[src/rtl/mips_axi_pkg.sv]
// Shared definitions for the sram-like to AXI bridges: state encoding, AXI constants
// and the byte-select to transfer-size mapping.
package mips_axi_pkg;

   typedef enum logic [2:0] {
      StIdle,
      StRdA,
      StRdD,
      StWrAw,
      StWrB
   } axiState_e;

   localparam logic [3:0] AXI_ID = 4'd1;

   localparam logic [2:0] SZ_B = 3'd0;
   localparam logic [2:0] SZ_H = 3'd1;
   localparam logic [2:0] SZ_W = 3'd2;

   // Legal selects only: full word, aligned halfword, otherwise a single byte.
   function automatic logic [2:0] sel2size(input logic [3:0] sel);
      logic [2:0] size;
      case (sel)
         4'b1111:          size = SZ_W;
         4'b0011, 4'b1100: size = SZ_H;
         default:          size = SZ_B;
      endcase
      return size;
   endfunction

endpackage

[src/rtl/data_sram_axi_bridge.sv]
// Data-side bridge: turns one M-stage load/store request into a single-beat AXI
// read or write and stalls the pipeline until it completes.
module data_sram_axi_bridge
   import mips_axi_pkg::*;
(
   input  logic        clk,
   input  logic        rst,
   input  logic        longest_stall,
   input  logic        data_en,
   input  logic        data_wen,
   input  logic [3:0]  data_sel,
   input  logic [31:0] data_addr,
   input  logic [31:0] data_wdata,
   output logic [31:0] data_rdata,
   output logic        d_stall,
   output logic [31:0] araddr,
   output logic [2:0]  arsize,
   output logic        arvalid,
   input  logic        arready,
   input  logic [31:0] rdata,
   input  logic        rvalid,
   output logic        rready,
   output logic [31:0] awaddr,
   output logic [2:0]  awsize,
   output logic        awvalid,
   input  logic        awready,
   output logic [31:0] wdata,
   output logic [3:0]  wstrb,
   output logic        wvalid,
   input  logic        wready,
   input  logic        bvalid,
   output logic        bready
);

   axiState_e   state_q, state_d;
   logic [31:0] addr_q, addr_d;
   logic [3:0]  sel_q, sel_d;
   logic [31:0] wdata_q, wdata_d;
   logic [31:0] rdata_q, rdata_d;
   logic        awDone_q, awDone_d;
   logic        wDone_q, wDone_d;
   logic        done_q, done_d;
   logic        complete;

   always_ff @(posedge clk) begin
      if (rst) begin
         state_q  <= StIdle;
         addr_q   <= '0;
         sel_q    <= '0;
         wdata_q  <= '0;
         rdata_q  <= '0;
         awDone_q <= 1'b0;
         wDone_q  <= 1'b0;
         done_q   <= 1'b0;
      end else begin
         state_q  <= state_d;
         addr_q   <= addr_d;
         sel_q    <= sel_d;
         wdata_q  <= wdata_d;
         rdata_q  <= rdata_d;
         awDone_q <= awDone_d;
         wDone_q  <= wDone_d;
         done_q   <= done_d;
      end
   end

   always_comb begin
      state_d  = state_q;
      addr_d   = addr_q;
      sel_d    = sel_q;
      wdata_d  = wdata_q;
      rdata_d  = rdata_q;
      awDone_d = awDone_q;
      wDone_d  = wDone_q;
      complete = 1'b0;

      unique case (state_q)
         StIdle: begin
            if (data_en && !done_q) begin
               addr_d  = data_addr;
               sel_d   = data_sel;
               wdata_d = data_wdata;
               state_d = data_wen ? StWrAw : StRdA;
            end
         end
         StRdA: begin
            if (arready) state_d = StRdD;
         end
         StRdD: begin
            if (rvalid) begin
               rdata_d  = rdata;
               complete = 1'b1;
               state_d  = StIdle;
            end
         end
         StWrAw: begin
            // AW and W may handshake in either order; remember each one separately.
            awDone_d = awDone_q | (awvalid & awready);
            wDone_d  = wDone_q | (wvalid & wready);
            if (awDone_d && wDone_d) begin
               awDone_d = 1'b0;
               wDone_d  = 1'b0;
               state_d  = StWrB;
            end
         end
         StWrB: begin
            if (bvalid) begin
               complete = 1'b1;
               state_d  = StIdle;
            end
         end
         default: state_d = StIdle;
      endcase

      // Set wins over clear so a completion with the pipeline moving still blocks reissue.
      if (complete && data_en) begin
         done_d = 1'b1;
      end else if (!longest_stall) begin
         done_d = 1'b0;
      end else begin
         done_d = done_q;
      end
   end

   assign araddr  = {addr_q[31:2], 2'b00};
   assign arsize  = (state_q == StRdA) ? SZ_W : 3'd0;
   assign arvalid = (state_q == StRdA);
   assign rready  = (state_q == StRdD);

   assign awaddr  = addr_q;
   assign awsize  = sel2size(sel_q);
   assign awvalid = (state_q == StWrAw) && !awDone_q;
   assign wdata   = wdata_q;
   assign wstrb   = sel_q;
   assign wvalid  = (state_q == StWrAw) && !wDone_q;
   assign bready  = (state_q == StWrB);

   assign data_rdata = rdata_q;
   assign d_stall    = (data_en && !done_q) || (state_q != StIdle);

endmodule

[config.mk]
export PLATFORM = asap7
export DESIGN_NAME = data_sram_axi_bridge
export DESIGN_NICKNAME = d
export VERILOG_FILES = /design/src/rtl/mips_axi_pkg.sv /design/src/rtl/data_sram_axi_bridge.sv
export SDC_FILE = /design/constraint.sdc
export NUM_CORES = 1
export LEC_CHECK = 0
export BUFFER_PORTS_ARGS = -buffer_cell BUFx2_ASAP7_75t_R
export CORE_ASPECT_RATIO = 2
export CORE_MARGIN = 2
export CORE_UTILIZATION = 53
export CORNER = WC
export DETAILED_ROUTE_END_ITERATION = 8
export PLACE_DENSITY = 0.95
export SYNTH_ARGS = -nofsm -noshare
export SYNTH_HDL_FRONTEND = slang
export SYNTH_SLANG_ARGS = --single-unit
[constraint.sdc]
# times in ps, capacitances in fF
create_clock -name clk -period 830 [get_ports clk]
set_clock_uncertainty 5 [all_clocks]
set_input_delay 41.5 -clock clk [delete_from_list [all_inputs] [get_ports clk]]
set_output_delay 41.5 -clock clk [all_outputs]
set_load 1 [all_outputs]
# Yosys cells after proc, flatten, opt, wreduce, memory -nomap -nowiden
# Cells that the tools add are included.
word_totals:
  output_inout_bits: 144
  register_bits: 106
  input_bits: 110
  wordCells: 56
classes:
  n_bitwise: 4
  n_reduce_logical: 15
  eq_ne: 13
  muxes: 16
op_table:
  columns: ["operator", "count"]
  rows:
  - ["$mux 3", 5]
  - ["$pmux 3 s5", 1]
  - ["$eq 4x4->1 const B", 2]
  - ["$ne 2x2->1 const B", 4]
  - ["$eq 3x2->1 const B", 2]
  - ["$mux 1", 6]
  - ["$logic_and 1x1->1", 5]
  - ["$reduce_and 5->1", 1]
  - ["$eq 4x2->1 const B", 1]
  - ["$mux 2", 2]
  - ["$ne 2x1->1 const B", 2]
  - ["$pmux 2 s2", 1]
  - ["$reduce_and 2->1", 2]
  - ["$eq 3x1->1 const B", 1]
  - ["$eq 3x3->1 const B", 1]
  - ["$logic_not 1->1", 3]
  - ["$logic_not 3->1", 1]
  - ["$reduce_bool 3->1", 1]
  - ["$and 1x1->1", 2]
  - ["$or 1x1->1", 2]
  - ["$pmux 1 s2", 1]
  - ["$reduce_or 2->1", 1]
  - ["$logic_or 1x1->1", 1]

# Depth between registers and ports, before layout
# Gate-level depths: netlist (run 1).
logic_depth:
  depth_word: 7
  mapped_depth: 7
  mapped_depth_nobuf: 5

# Least setup slack after synthesis (run 1)
# Ideal clock, no wire load.
synth_timing:
  path_kind: "register to register"
  startpoint: "reg state_q[2]"
  endpoint: "reg state_q[1]"
  period_less_slack_ps: 389.7
  path_buffers: 1
  setup_time_ps: 30.0
  required_ps: 795.0
  arrival_ps: 354.7
  stages_incl_launch_ff: 7
  slack_ps: 440.3
  path_cell_list: "DFFHQNx1 -> AND3x1 -> BUFx6f -> AOI211x1 -> AO221x2 -> OR5x1 -> AOI21x1"
synth_via:
  elab_chain_len: 7
  word_cells_on_any_way: 19
  classes_between: "eq/ne: 9; mux: 1; bitwise: 4; reduce/logical: 5"
synth_lines:
  columns: ["element", "line", "text"]
  rows:
  - ["start: declaration", "data_sram_axi_bridge.sv:35", "axiState_e state_q, state_d;"]
  - ["start signal: assignment", "data_sram_axi_bridge.sv:47", "state_q <= StIdle;"]
  - ["start signal: assignment", "data_sram_axi_bridge.sv:56", "state_q <= state_d;"]
  - ["$eq 3x2->1", "data_sram_axi_bridge.sv:77, data_sram_axi_bridge.sv:132, data_sram_axi_bridge.sv:135", null]
  - ["$logic_and 1x1->1 (on tied branches)", "data_sram_axi_bridge.sv:132, data_sram_axi_bridge.sv:135", null]
  - ["$and 1x1->1 (on tied branches)", "data_sram_axi_bridge.sv:98, data_sram_axi_bridge.sv:99", null]
  - ["$or 1x1->1 (on tied branches)", "data_sram_axi_bridge.sv:98, data_sram_axi_bridge.sv:99", null]
  - ["$logic_and 1x1->1", "data_sram_axi_bridge.sv:100", "if (awDone_d && wDone_d) begin"]
  - ["$ne 2x2->1 (no source line)", null, null]
  - ["$reduce_and 5->1 (no source line)", null, null]
# Several ways; a longest one is shown, not always the timed one.
# A chain may end at the register's enable or synchronous reset.

# Worst setup path in the final report (run 1)
layout_timing:
  startpoint: "reg state_q[0]"
  endpoint: "out bready"
layout_via:
  elab_chain_len: 1
layout_lines:
  columns: ["element", "line", "text"]
  rows:
  - ["$eq 3x3->1", "data_sram_axi_bridge.sv:136", "assign bready = (state_q == StWrB);"]
  - ["end: declaration", "data_sram_axi_bridge.sv:32", "output logic bready"]
# No other way between the ends.

==> impl_metrics.py, run 1 <==
metrics = {
    "clock_tree": {
        "cts_root_buffer": "BUFx4",
        "cts_buffer_depth": 2,
        "clkTransAtPathRegs_ps": 49,
        "htreeDepth": 3,
        "tritoncts": "done",
        "postCtsSetupBuffers": 0,
        "cts_num_sinks": 106,
        "cts_made_buffers": 9,
        "insertion_delay_ps": 97,
    },
    "timing": {
        "slew_headroom": 0.228,
        "clock.fmax_mhz": 1620,
        "drv_slew": 0,
        "hold_viol": 0,
        "rsz0062_at_grt": "false",
        "setup_viol": 0,
        "fin_crit_ps": 617,
        "tns_ps": 0,
        "worstMarginPinSlew_ps": 247,
        "finalCritPeriodShare": 0.744,
    },
    "yosys": {
        "yosysTopAreaCell": "DFFHQNx1",
        "yosysWarnings": 1,
        "ys_top_cells_by_area": "DFFHQNx1 (42%), BUFx2 (17%), OA211x2 (16%)",
        "yosysSeqAreaShare": 0.418,
        "synth_seq_cells": 106,
        "synth_xor_area_frac": 0,
        "synth_fa_ha_area_frac": 0,
        "yosysTopAreaCellShare": 0.418,
        "netlist_area_um2": 73.9,
        "synth.avg_cell_area_um2": 0.116,
        "synth.distinct_cells": 26,
        "synth_comb_area_leader": "compound AO/OA/AOI/OAI gates",
        "synth-simple-area-share": 0.0333,
        "synth_compound_area_frac": 0.302,
        "netlist_instances": 639,
    },
    "place": {
        "dpl.hpwl_um": 1530,
        "port-buffer-count": 248,
        "post_dp_cell_area_um2": 83.0,
        "gp_routability_congestion": 0.572,
    },
    "cells_and_area": {
        "final_layout_size_suffix_gt1_frac": 0.589,
        "final_common_cell": "BUFx2",
        "mostFrequentLayoutCells": "BUFx2 (369), INVx1 (107), DFFHQNx1 (106)",
        "syn_to_final_growth_pct": 26.3,
        "fin_nets": 954,
        "nFillCells": 612,
        "antenna-diode-count": 0,
        "stdcell_area_um2": 93.4,
    },
    "power": {
        "powerDensity_mw_per_mm2": 3430,
        "ir_drop_v": 0.00113,
        "p_leak_nw": 1180,
    },
    "die": {
        "coreArea_um2": 136,
        "die_w_um": 12.4,
        "die_y_um": 20.7,
        "initial_utilization": 0.543,
        "rows": 61,
        "ios": 254,
        "dieArea_um2": 256,
    },
    "worst_setup_path": {
        "critPathCaptureType": "primary output",
        "path_class": "flip-flop to primary output",
        "critPathSlowestCell": "BUFx2",
        "cp_cell_sequence": "AND2x2, BUFx2, AND2x2, BUFx2",
        "cp_top_family": "simple AND/OR/NAND/NOR gates",
        "crit_arrival_ps": 571,
        "cp_max_fo": 40,
        "crit_buf_inv": 2,
        "critPathRequiredTime_ps": 784,
        "cp-start-kind": "flip-flop",
        "cpPeakStageDelay_ps": 143,
    },
    "global_routing": {
        "grt_overflow": 0,
        "grt_pass1_wl_um": 3190,
        "grt_pass1_vias": 5971,
        "grt_usage": 0.0968,
        "grt_max_degree": 73,
    },
    "status": {
        "run_status": "completed",
    },
    "detailed_routing": {
        "postRouteAntennaNets": 0,
        "vias": 6242,
        "wirelength_um": 2150,
        "post_drt_wl_per_cell_um": 2.21,
        "drt-initial-drc-count": 201,
        "first_pass_iters": 4,
        "viasPerCell": 6.43,
        "drc": 0,
    },
    "hold_path": {
        "hold_class": "input pin to flip-flop",
    },
    "flow_run": {
        "cap_viol_max_count": 0,
    },
}
==> cell usage after synthesis (all sizes together) <==
master	n
AOI211	1
AO21	100
OR2	1
NAND2	7
BUF	181
AO22	1
OAI22	1
AOI221	1
OR4	1
AND3	7
INV	110
OR5	1
DFFHQN	106
AO32	1
AND2	7
OAI21	4
AOI21	3
OA211	100
NOR2	3
TIELO	1
AO221	2
==> final cells by class <==
class                           instances  area (um2)  area share
Clock inverter                          5       0.773     0.00828
Multi-Input combinational cell        241        24.8       0.265
Inverter                              110        4.87      0.0522
Tap cell                              122        3.56      0.0381
Sequential cell                       106        30.9       0.331
Clock buffer                           11        1.15      0.0123
Timing Repair Buffer                  371        27.1       0.290
Tie cell                                5       0.219     0.00234
==> tightest hold or removal path: stages <==
cell and delay (ps):
BUFx2 23, BUFx2 26, OA211x2 46
==> routing by layer <==
metal,wire [um],up-vias,global-route usage
M7,0,-,0
M6,0,0,0
M5,189,0,0.0548
M4,293,163,0.0493
M3,1030,541,0.197
M2,637,3168,0.174
M1,-,2370,-
==> registers in the layout, summed over array words and instances (netlist names) <==
| name | flops |
|---|---|
| awDone_q | 1 |
| wstrb | 4 |
| done_q | 1 |
| awaddr | 32 |
| data_rdata | 32 |
| wdata | 32 |
| wDone_q | 1 |
| state_q | 3 |
==> per-stage QoR <==
step	setup WS, ps	std cells	hold WS [ps]	utilization	power, mW
after floorplan	440	643	27.8	-	0.238
after global placement	308	839	67.6	0.610	0.251
after detailed placement	305	839	68.4	0.610	0.253
after CTS	222	964	1.71	0.682	0.320
after global routing	189	971	0.0553	0.686	0.330
final	213	971	6.84	0.686	0.321
==> report_power, final <==
part / leakage [nW] / total, mW / switching, mW / internal (mW)
Sequential: 289 / 0.146 / 0.00472 / 0.141
Combinational: 861 / 0.110 / 0.0508 / 0.0588
Clock: 28.4 / 0.0640 / 0.0415 / 0.0225
Total: 1180 / 0.321 / 0.0971 / 0.222
==> timing repair <==
action / in CTS / in global routing
hold buffers: 109 / 7
gates resized for setup: 0 / 0
hold endpoints to repair: 105 / 8
==> path summary, 6_finish.rpt <==
check          startpoint    endpoint  slack (ps)  depth (start not counted)
min          data_addr[9]   awaddr[9]           7                          3
min reg2reg    state_q[2]  state_q[2]          99                          1
max reg2reg    state_q[0]      done_q         280                          6
max            state_q[0]      bready         213                          4
==> logic make-up after synthesis <==
family	after synthesis
other	1
AOI/OAI and AO/OA	214
and+or+nand+nor	27
buffers and inverters	291
DFF	106
Power figures use the tool's default switching activity.
==> run 2: changes to the inputs <==
--- a/config.mk
+++ b/config.mk
@@ -8,10 +8,10 @@
 export BUFFER_PORTS_ARGS = -buffer_cell BUFx2_ASAP7_75t_R
 export CORE_ASPECT_RATIO = 2
 export CORE_MARGIN = 2
-export CORE_UTILIZATION = 53
+export CORE_UTILIZATION = 45
 export CORNER = WC
 export DETAILED_ROUTE_END_ITERATION = 8
-export PLACE_DENSITY = 0.95
+export PLACE_DENSITY = 0.91
 export SYNTH_ARGS = -nofsm -noshare
 export SYNTH_HDL_FRONTEND = slang
 export SYNTH_SLANG_ARGS = --single-unit
==> constraint.sdc (replaced) <==
# times in ps, capacitances in fF
create_clock -name clk -period 560 [get_ports clk]
set_clock_uncertainty 5 [all_clocks]
set_input_delay 28 -clock clk [delete_from_list [all_inputs] [get_ports clk]]
set_output_delay 28 -clock clk [all_outputs]
set_load 1 [all_outputs]
==> impl_metrics.py, run 2 (synthesis results as in run 1) <==
metrics = {
    "cells_and_area": {
        "stdcell_area_um2": 100,
        "layout.cells.non_filler": 1076,
        "final_layout_size_suffix_gt1_frac": 0.630,
        "antenna-diode-count": 0,
        "nFillCells": 670,
        "final_common_cell": "BUFx2",
        "fin_nets": 1050,
        "syn_to_final_growth_pct": 35.9,
        "mostFrequentLayoutCells": "BUFx2 (465), INVx1 (107), DFFHQNx1 (106)",
        "postLayoutCoreUtil": 0.629,
    },
    "timing": {
        "finalCritPeriodShare": 0.920,
        "drv_slew": 0,
        "tns_ps": 0,
        "worstMarginPinSlew_ps": 259,
        "layout_setup_ws_ps": 45.0,
        "rsz0062_at_grt": "false",
        "slew_headroom": 0.191,
        "setup_viol": 0,
        "fin_hold_ws_ps": 5.03,
        "hold_viol": 0,
        "clock.fmax_mhz": 1940,
        "fin_crit_ps": 515,
    },
    "detailed_routing": {
        "wl_m4_um": 271,
        "postRouteAntennaNets": 0,
        "routed-wl-m3_um": 1190,
        "drt-initial-drc-count": 202,
        "first_pass_iters": 4,
        "wirelength_um": 2360,
        "post_drt_wl_per_cell_um": 2.19,
        "drc": 0,
        "wl_m2_um": 668,
        "vias": 6798,
        "viasPerCell": 6.32,
    },
    "place": {
        "dpl.hpwl_um": 1570,
        "gp_routability_congestion": 0.578,
        "place_ws_ps": 109,
        "post_dp_cell_area_um2": 83.4,
        "port-buffer-count": 248,
        "placedCellCount": 850,
    },
    "flow_run": {
        "cap_viol_max_count": 0,
    },
    "die": {
        "rows": 66,
        "initial_utilization": 0.463,
        "die_y_um": 22.1,
        "dieArea_um2": 289,
        "die_w_um": 13.1,
        "coreArea_um2": 160,
        "ios": 254,
    },
    "worst_setup_path": {
        "rrSetupSlack_ps": 88,
        "cp-start-kind": "flip-flop",
        "cp_max_fo": 33,
        "path_class": "flip-flop to primary output",
        "critPathRequiredTime_ps": 527,
        "critPathCaptureType": "primary output",
        "crit_arrival_ps": 482,
    },
    "global_routing": {
        "m2_usage": 0.162,
        "gr-usage-m4": 0.0365,
        "grt_pass1_vias": 6406,
        "grt_pass1_wl_um": 3410,
        "grt_overflow": 0,
        "grt_usage": 0.0929,
        "grt_max_degree": 69,
        "m3_usage": 0.196,
        "grt_busiest_layer": "M3",
    },
    "clock_tree": {
        "cts_buffer_depth": 2,
        "cts_resized": 0,
        "htreeDepth": 3,
        "tritoncts": "done",
        "cts_num_sinks": 106,
        "insertion_delay_ps": 99,
        "cts_made_buffers": 9,
        "cts_root_buffer": "BUFx4",
        "clkTransAtPathRegs_ps": 46,
        "postCtsSetupBuffers": 0,
    },
    "hold_path": {
        "hold_class": "input pin to flip-flop",
    },
    "power": {
        "ir_drop_v": 0.00226,
        "total_power_mw": 0.487,
        "powerDensity_mw_per_mm2": 4850,
        "p_leak_nw": 1270,
    },
    "status": {
        "run_status": "completed",
    },
}
==> run 2: changes by cell type in the layout (fill, tap and decap cells not counted) <==
cell / change
BUFx5: -1
BUFx3: +1
INVx3: +1
BUFx6f: +1
BUFx10: +2
BUFx4f: -2
INVx6: -2
BUFx2: +96
CKINVDCx6p67: -1
==> run 2: cell type report <==
| cell class | count | area (um2) | area share |
|---|---|---|---|
| Clock buffer | 12 | 1.40 | 0.0139 |
| Clock inverter | 3 | 0.262 | 0.00261 |
| Inverter | 110 | 4.87 | 0.0485 |
| Multi-Input combinational cell | 241 | 24.8 | 0.247 |
| Sequential cell | 106 | 30.9 | 0.308 |
| Tap cell | 132 | 3.85 | 0.0383 |
| Tie cell | 5 | 0.219 | 0.00218 |
| Timing Repair Buffer | 467 | 34.1 | 0.340 |
==> run 2: metal layers <==
metal  up-vias  share of wire
M7           -              0
M6           2              0
M5           2          0.099
M4         169           0.11
M3         558           0.50
M2        3506           0.28
M1        2561              -
==> run 2: path summary, 6_finish.rpt <==
kind,endpoint,cells after the start,start
hold / removal,done_q,4,data_en
setup reg to reg,awaddr[23],4,state_q[2]
setup / recovery,rready,4,state_q[1]
hold reg to reg,state_q[2],1,state_q[2]
==> run 2: what timing repair did <==
item	CTS	global route
hold endpoints to repair	106	18
setup endpoints to repair	0	0
hold buffers	175	36
==> run 2: report_power, final <==
part           internal [mW]  switching (mW)  total (mW)  leakage, nW
logic                 0.0942          0.0789       0.174          954
registers              0.209         0.00716       0.217          289
clock network         0.0382          0.0586      0.0968         28.5
==> run 2: critical path, cell delays in order (launching register included) <==
cell,delay (ps)
DFFHQNx1,107
INVx2,35
AND3x1,62
BUFx2,110
BUFx2,63
==> run 3: changes to the inputs <==
--- a/config.mk
+++ b/config.mk
@@ -5,9 +5,9 @@
 export SDC_FILE = /design/constraint.sdc
 export NUM_CORES = 1
 export LEC_CHECK = 0
+export ABC_AREA = 1
 export BUFFER_PORTS_ARGS = -buffer_cell BUFx2_ASAP7_75t_R
 export CORE_ASPECT_RATIO = 2
-export CORE_MARGIN = 2
 export CORE_UTILIZATION = 45
 export CORNER = WC
 export DETAILED_ROUTE_END_ITERATION = 8
==> constraint.sdc (replaced) <==
# times in ps, capacitances in fF
create_clock -name clk -period 560 [get_ports clk]
set_clock_uncertainty 5 [all_clocks]
set_input_delay 56 -clock clk [delete_from_list [all_inputs] [get_ports clk]]
set_output_delay 56 -clock clk [all_outputs]
set_load 1 [all_outputs]
==> impl_metrics.py, run 3 <==
metrics = {
    "status": {
        "run_status": "completed",
    },
    "power": {
        "p_leak_nw": 1180,
        "intPower_mw": 0.330,
        "ir_drop_v": 0.00171,
        "swShare": 0.295,
        "powerDensity_mw_per_mm2": 4970,
        "power_frac_clock": 0.207,
        "p_comb_frac": 0.313,
        "p_sw_mw": 0.138,
        "total_power_mw": 0.469,
        "seqPwrFrac": 0.480,
    },
    "die": {
        "ios": 254,
        "dieArea_um2": 227,
        "initial_utilization": 0.457,
        "rows": 67,
        "die_w_um": 11.2,
        "die_y_um": 20.3,
        "coreArea_um2": 165,
    },
    "flow_run": {
        "cap_viol_max_count": 0,
    },
    "worst_setup_path": {
        "critPathRequiredTime_ps": 499,
        "startpoint": "state_q[0]",
        "cp_max_fo": 8,
        "crit_arrival_ps": 472,
        "path_class": "flip-flop to primary output",
        "cp-start-kind": "flip-flop",
        "critPathCaptureType": "primary output",
        "r2r-start": "state_q[0]",
        "cpPeakStageDelay_ps": 150,
        "cp_cell_sequence": "INVx1, NAND2x1, NOR2x1, BUFx2",
        "critPathSlowestCell": "DFFHQNx1",
    },
    "cells_and_area": {
        "final_common_cell": "BUFx2",
        "antenna-diode-count": 0,
        "syn_to_final_growth_pct": 25.0,
        "layout.cells.non_filler": 985,
        "mostFrequentLayoutCells": "BUFx2 (351), INVx1 (109), DFFHQNx1 (106)",
        "final_layout_size_suffix_gt1_frac": 0.613,
        "fin_nets": 957,
    },
    "clock_tree": {
        "tritoncts": "done",
        "ctsHoldBuffers": 72,
        "cts_buffer_depth": 2,
        "clkTransAtPathRegs_ps": 45,
        "cts_resized": 0,
        "cts_made_buffers": 9,
        "cts_num_sinks": 106,
        "postCtsSetupBuffers": 0,
        "htreeDepth": 3,
        "insertion_delay_ps": 98,
        "cts_root_buffer": "BUFx4",
    },
    "detailed_routing": {
        "first_pass_iters": 4,
        "wl_m4_um": 176,
        "viasPerCell": 5.67,
        "vias": 5588,
        "wl_m2_um": 539,
        "drc": 0,
        "post_drt_wl_per_cell_um": 1.76,
        "drt-initial-drc-count": 114,
        "wirelength_um": 1730,
        "routed-wl-m3_um": 853,
        "postRouteAntennaNets": 0,
    },
    "hold_path": {
        "hold_class": "input pin to flip-flop",
        "worstHoldStart": "data_en",
    },
    "yosys": {
        "synth_top_flop_cell": "DFFHQNx1",
        "yosysTopAreaCellShare": 0.410,
        "async_flop_share": 0,
        "netlist_area_um2": 75.4,
        "yosysSeqAreaShare": 0.410,
        "synth.distinct_cells": 23,
        "yosysMostFrequentCell": "INVx1",
        "synth_seq_cells": 106,
        "ys_top_cells_by_area": "DFFHQNx1 (41%), OA211x2 (11%), OA21x2 (9.3%)",
        "yosysWarnings": 1,
        "synth_common_cells": "INVx1 (110), DFFHQNx1 (106), NAND2x1 (77)",
        "netlist_instances": 615,
        "synth.avg_cell_area_um2": 0.123,
        "yosysTopAreaCell": "DFFHQNx1",
    },
    "global_routing": {
        "grt_overflow": 0,
        "grt_usage": 0.0907,
        "grt_pass1_wl_um": 2610,
        "grt_max_degree": 51,
        "grt_pass1_vias": 5643,
    },
    "timing": {
        "drv_slew": 0,
        "finalCritPeriodShare": 0.951,
        "tns_ps": 0,
        "hold_viol": 0,
        "setup_viol": 0,
        "clock.fmax_mhz": 1880,
        "fin_crit_ps": 533,
        "slew_headroom": 0.391,
        "rsz0062_at_grt": "false",
        "worstMarginPinSlew_ps": 195,
    },
    "place": {
        "dpl.hpwl_um": 1230,
        "placedCellCount": 868,
        "gp_routability_congestion": 0.546,
        "port-buffer-count": 248,
    },
}
run 3: cell count changes after synthesis, moves of 5 or more:
cell / delta
AND3x1: -7
AO21x1: -99
BUFx12f: +7
BUFx2: -125
BUFx3: +68
BUFx6f: +5
NAND2x1: +71
NOR2x1: +10
OA211x2: -30
OA21x2: +69
run 3: cell families after synthesis:
kind of cell | after synthesis | share of synthesized area
flops | 106 | 0.410
buf+inv | 254 | 0.242
simple gates | 102 | 0.126
compound gates | 152 | 0.222
other cells | 1 | 0.000580
run 3: stage by stage:
stage	hold slack (ps)	cell area, um2	worst slack, ps	util
after floorplan	42.3	75.6	175	-
after global placement	84.5	85.1	121	0.516
after detailed placement	83.4	85.1	114	0.516
after CTS	0.682	92.1	22.7	0.558
after global routing	0.343	94.3	0.415	0.571
final	9.29	94.3	27.2	0.571
run 3: cell type report:
| cell class | instances | area, um2 |
|---|---|---|
| multi-input combinational | 254 | 26.2 |
| tie | 5 | 0.219 |
| inverter | 114 | 5.07 |
| clock buffer | 11 | 1.43 |
| fill | 738 | 70.8 |
| tap | 134 | 3.91 |
| clock inverter | 4 | 0.292 |
| timing repair buffer | 357 | 26.2 |
| sequential | 106 | 30.9 |
run 3: path summary, 6_finish.rpt:
kind / endpoint / slack, ps / depth (start not counted)
max: awvalid / 27 / 4
min: done_q / 9 / 3
max reg2reg: awaddr[21] / 102 / 5
min reg2reg: data_rdata[8] / 96 / 2
run 3: per-layer routing:
| metal | track usage | vias to the layer above | share of wire |
|---|---|---|---|
| M4 | 0.0385 | 158 | 0.10 |
| M3 | 0.192 | 368 | 0.49 |
| M6 | 0 | 0 | 0 |
| M1 | - | 2282 | - |
| M5 | 0.0556 | 0 | 0.092 |
| M7 | 0 | - | 0 |
| M2 | 0.156 | 2780 | 0.31 |
run 3: power groups by stage:
stage	Combinational (mW)	Sequential, mW	Clock, mW
after global placement	0.134	0.232	0
after global routing	0.155	0.226	0.104
final	0.147	0.225	0.0973
after CTS	0.144	0.225	0.0991
after detailed placement	0.136	0.232	0
after floorplan	0.130	0.229	0
run 3: critical path, delay by kind of cell, from the launching register on:
| kind | cells | cell delay [ps] |
|---|---|---|
| flip-flops | 1 | 150 |
| AND/OR/NAND/NOR | 2 | 116 |
| buffers and inverters | 2 | 107 |
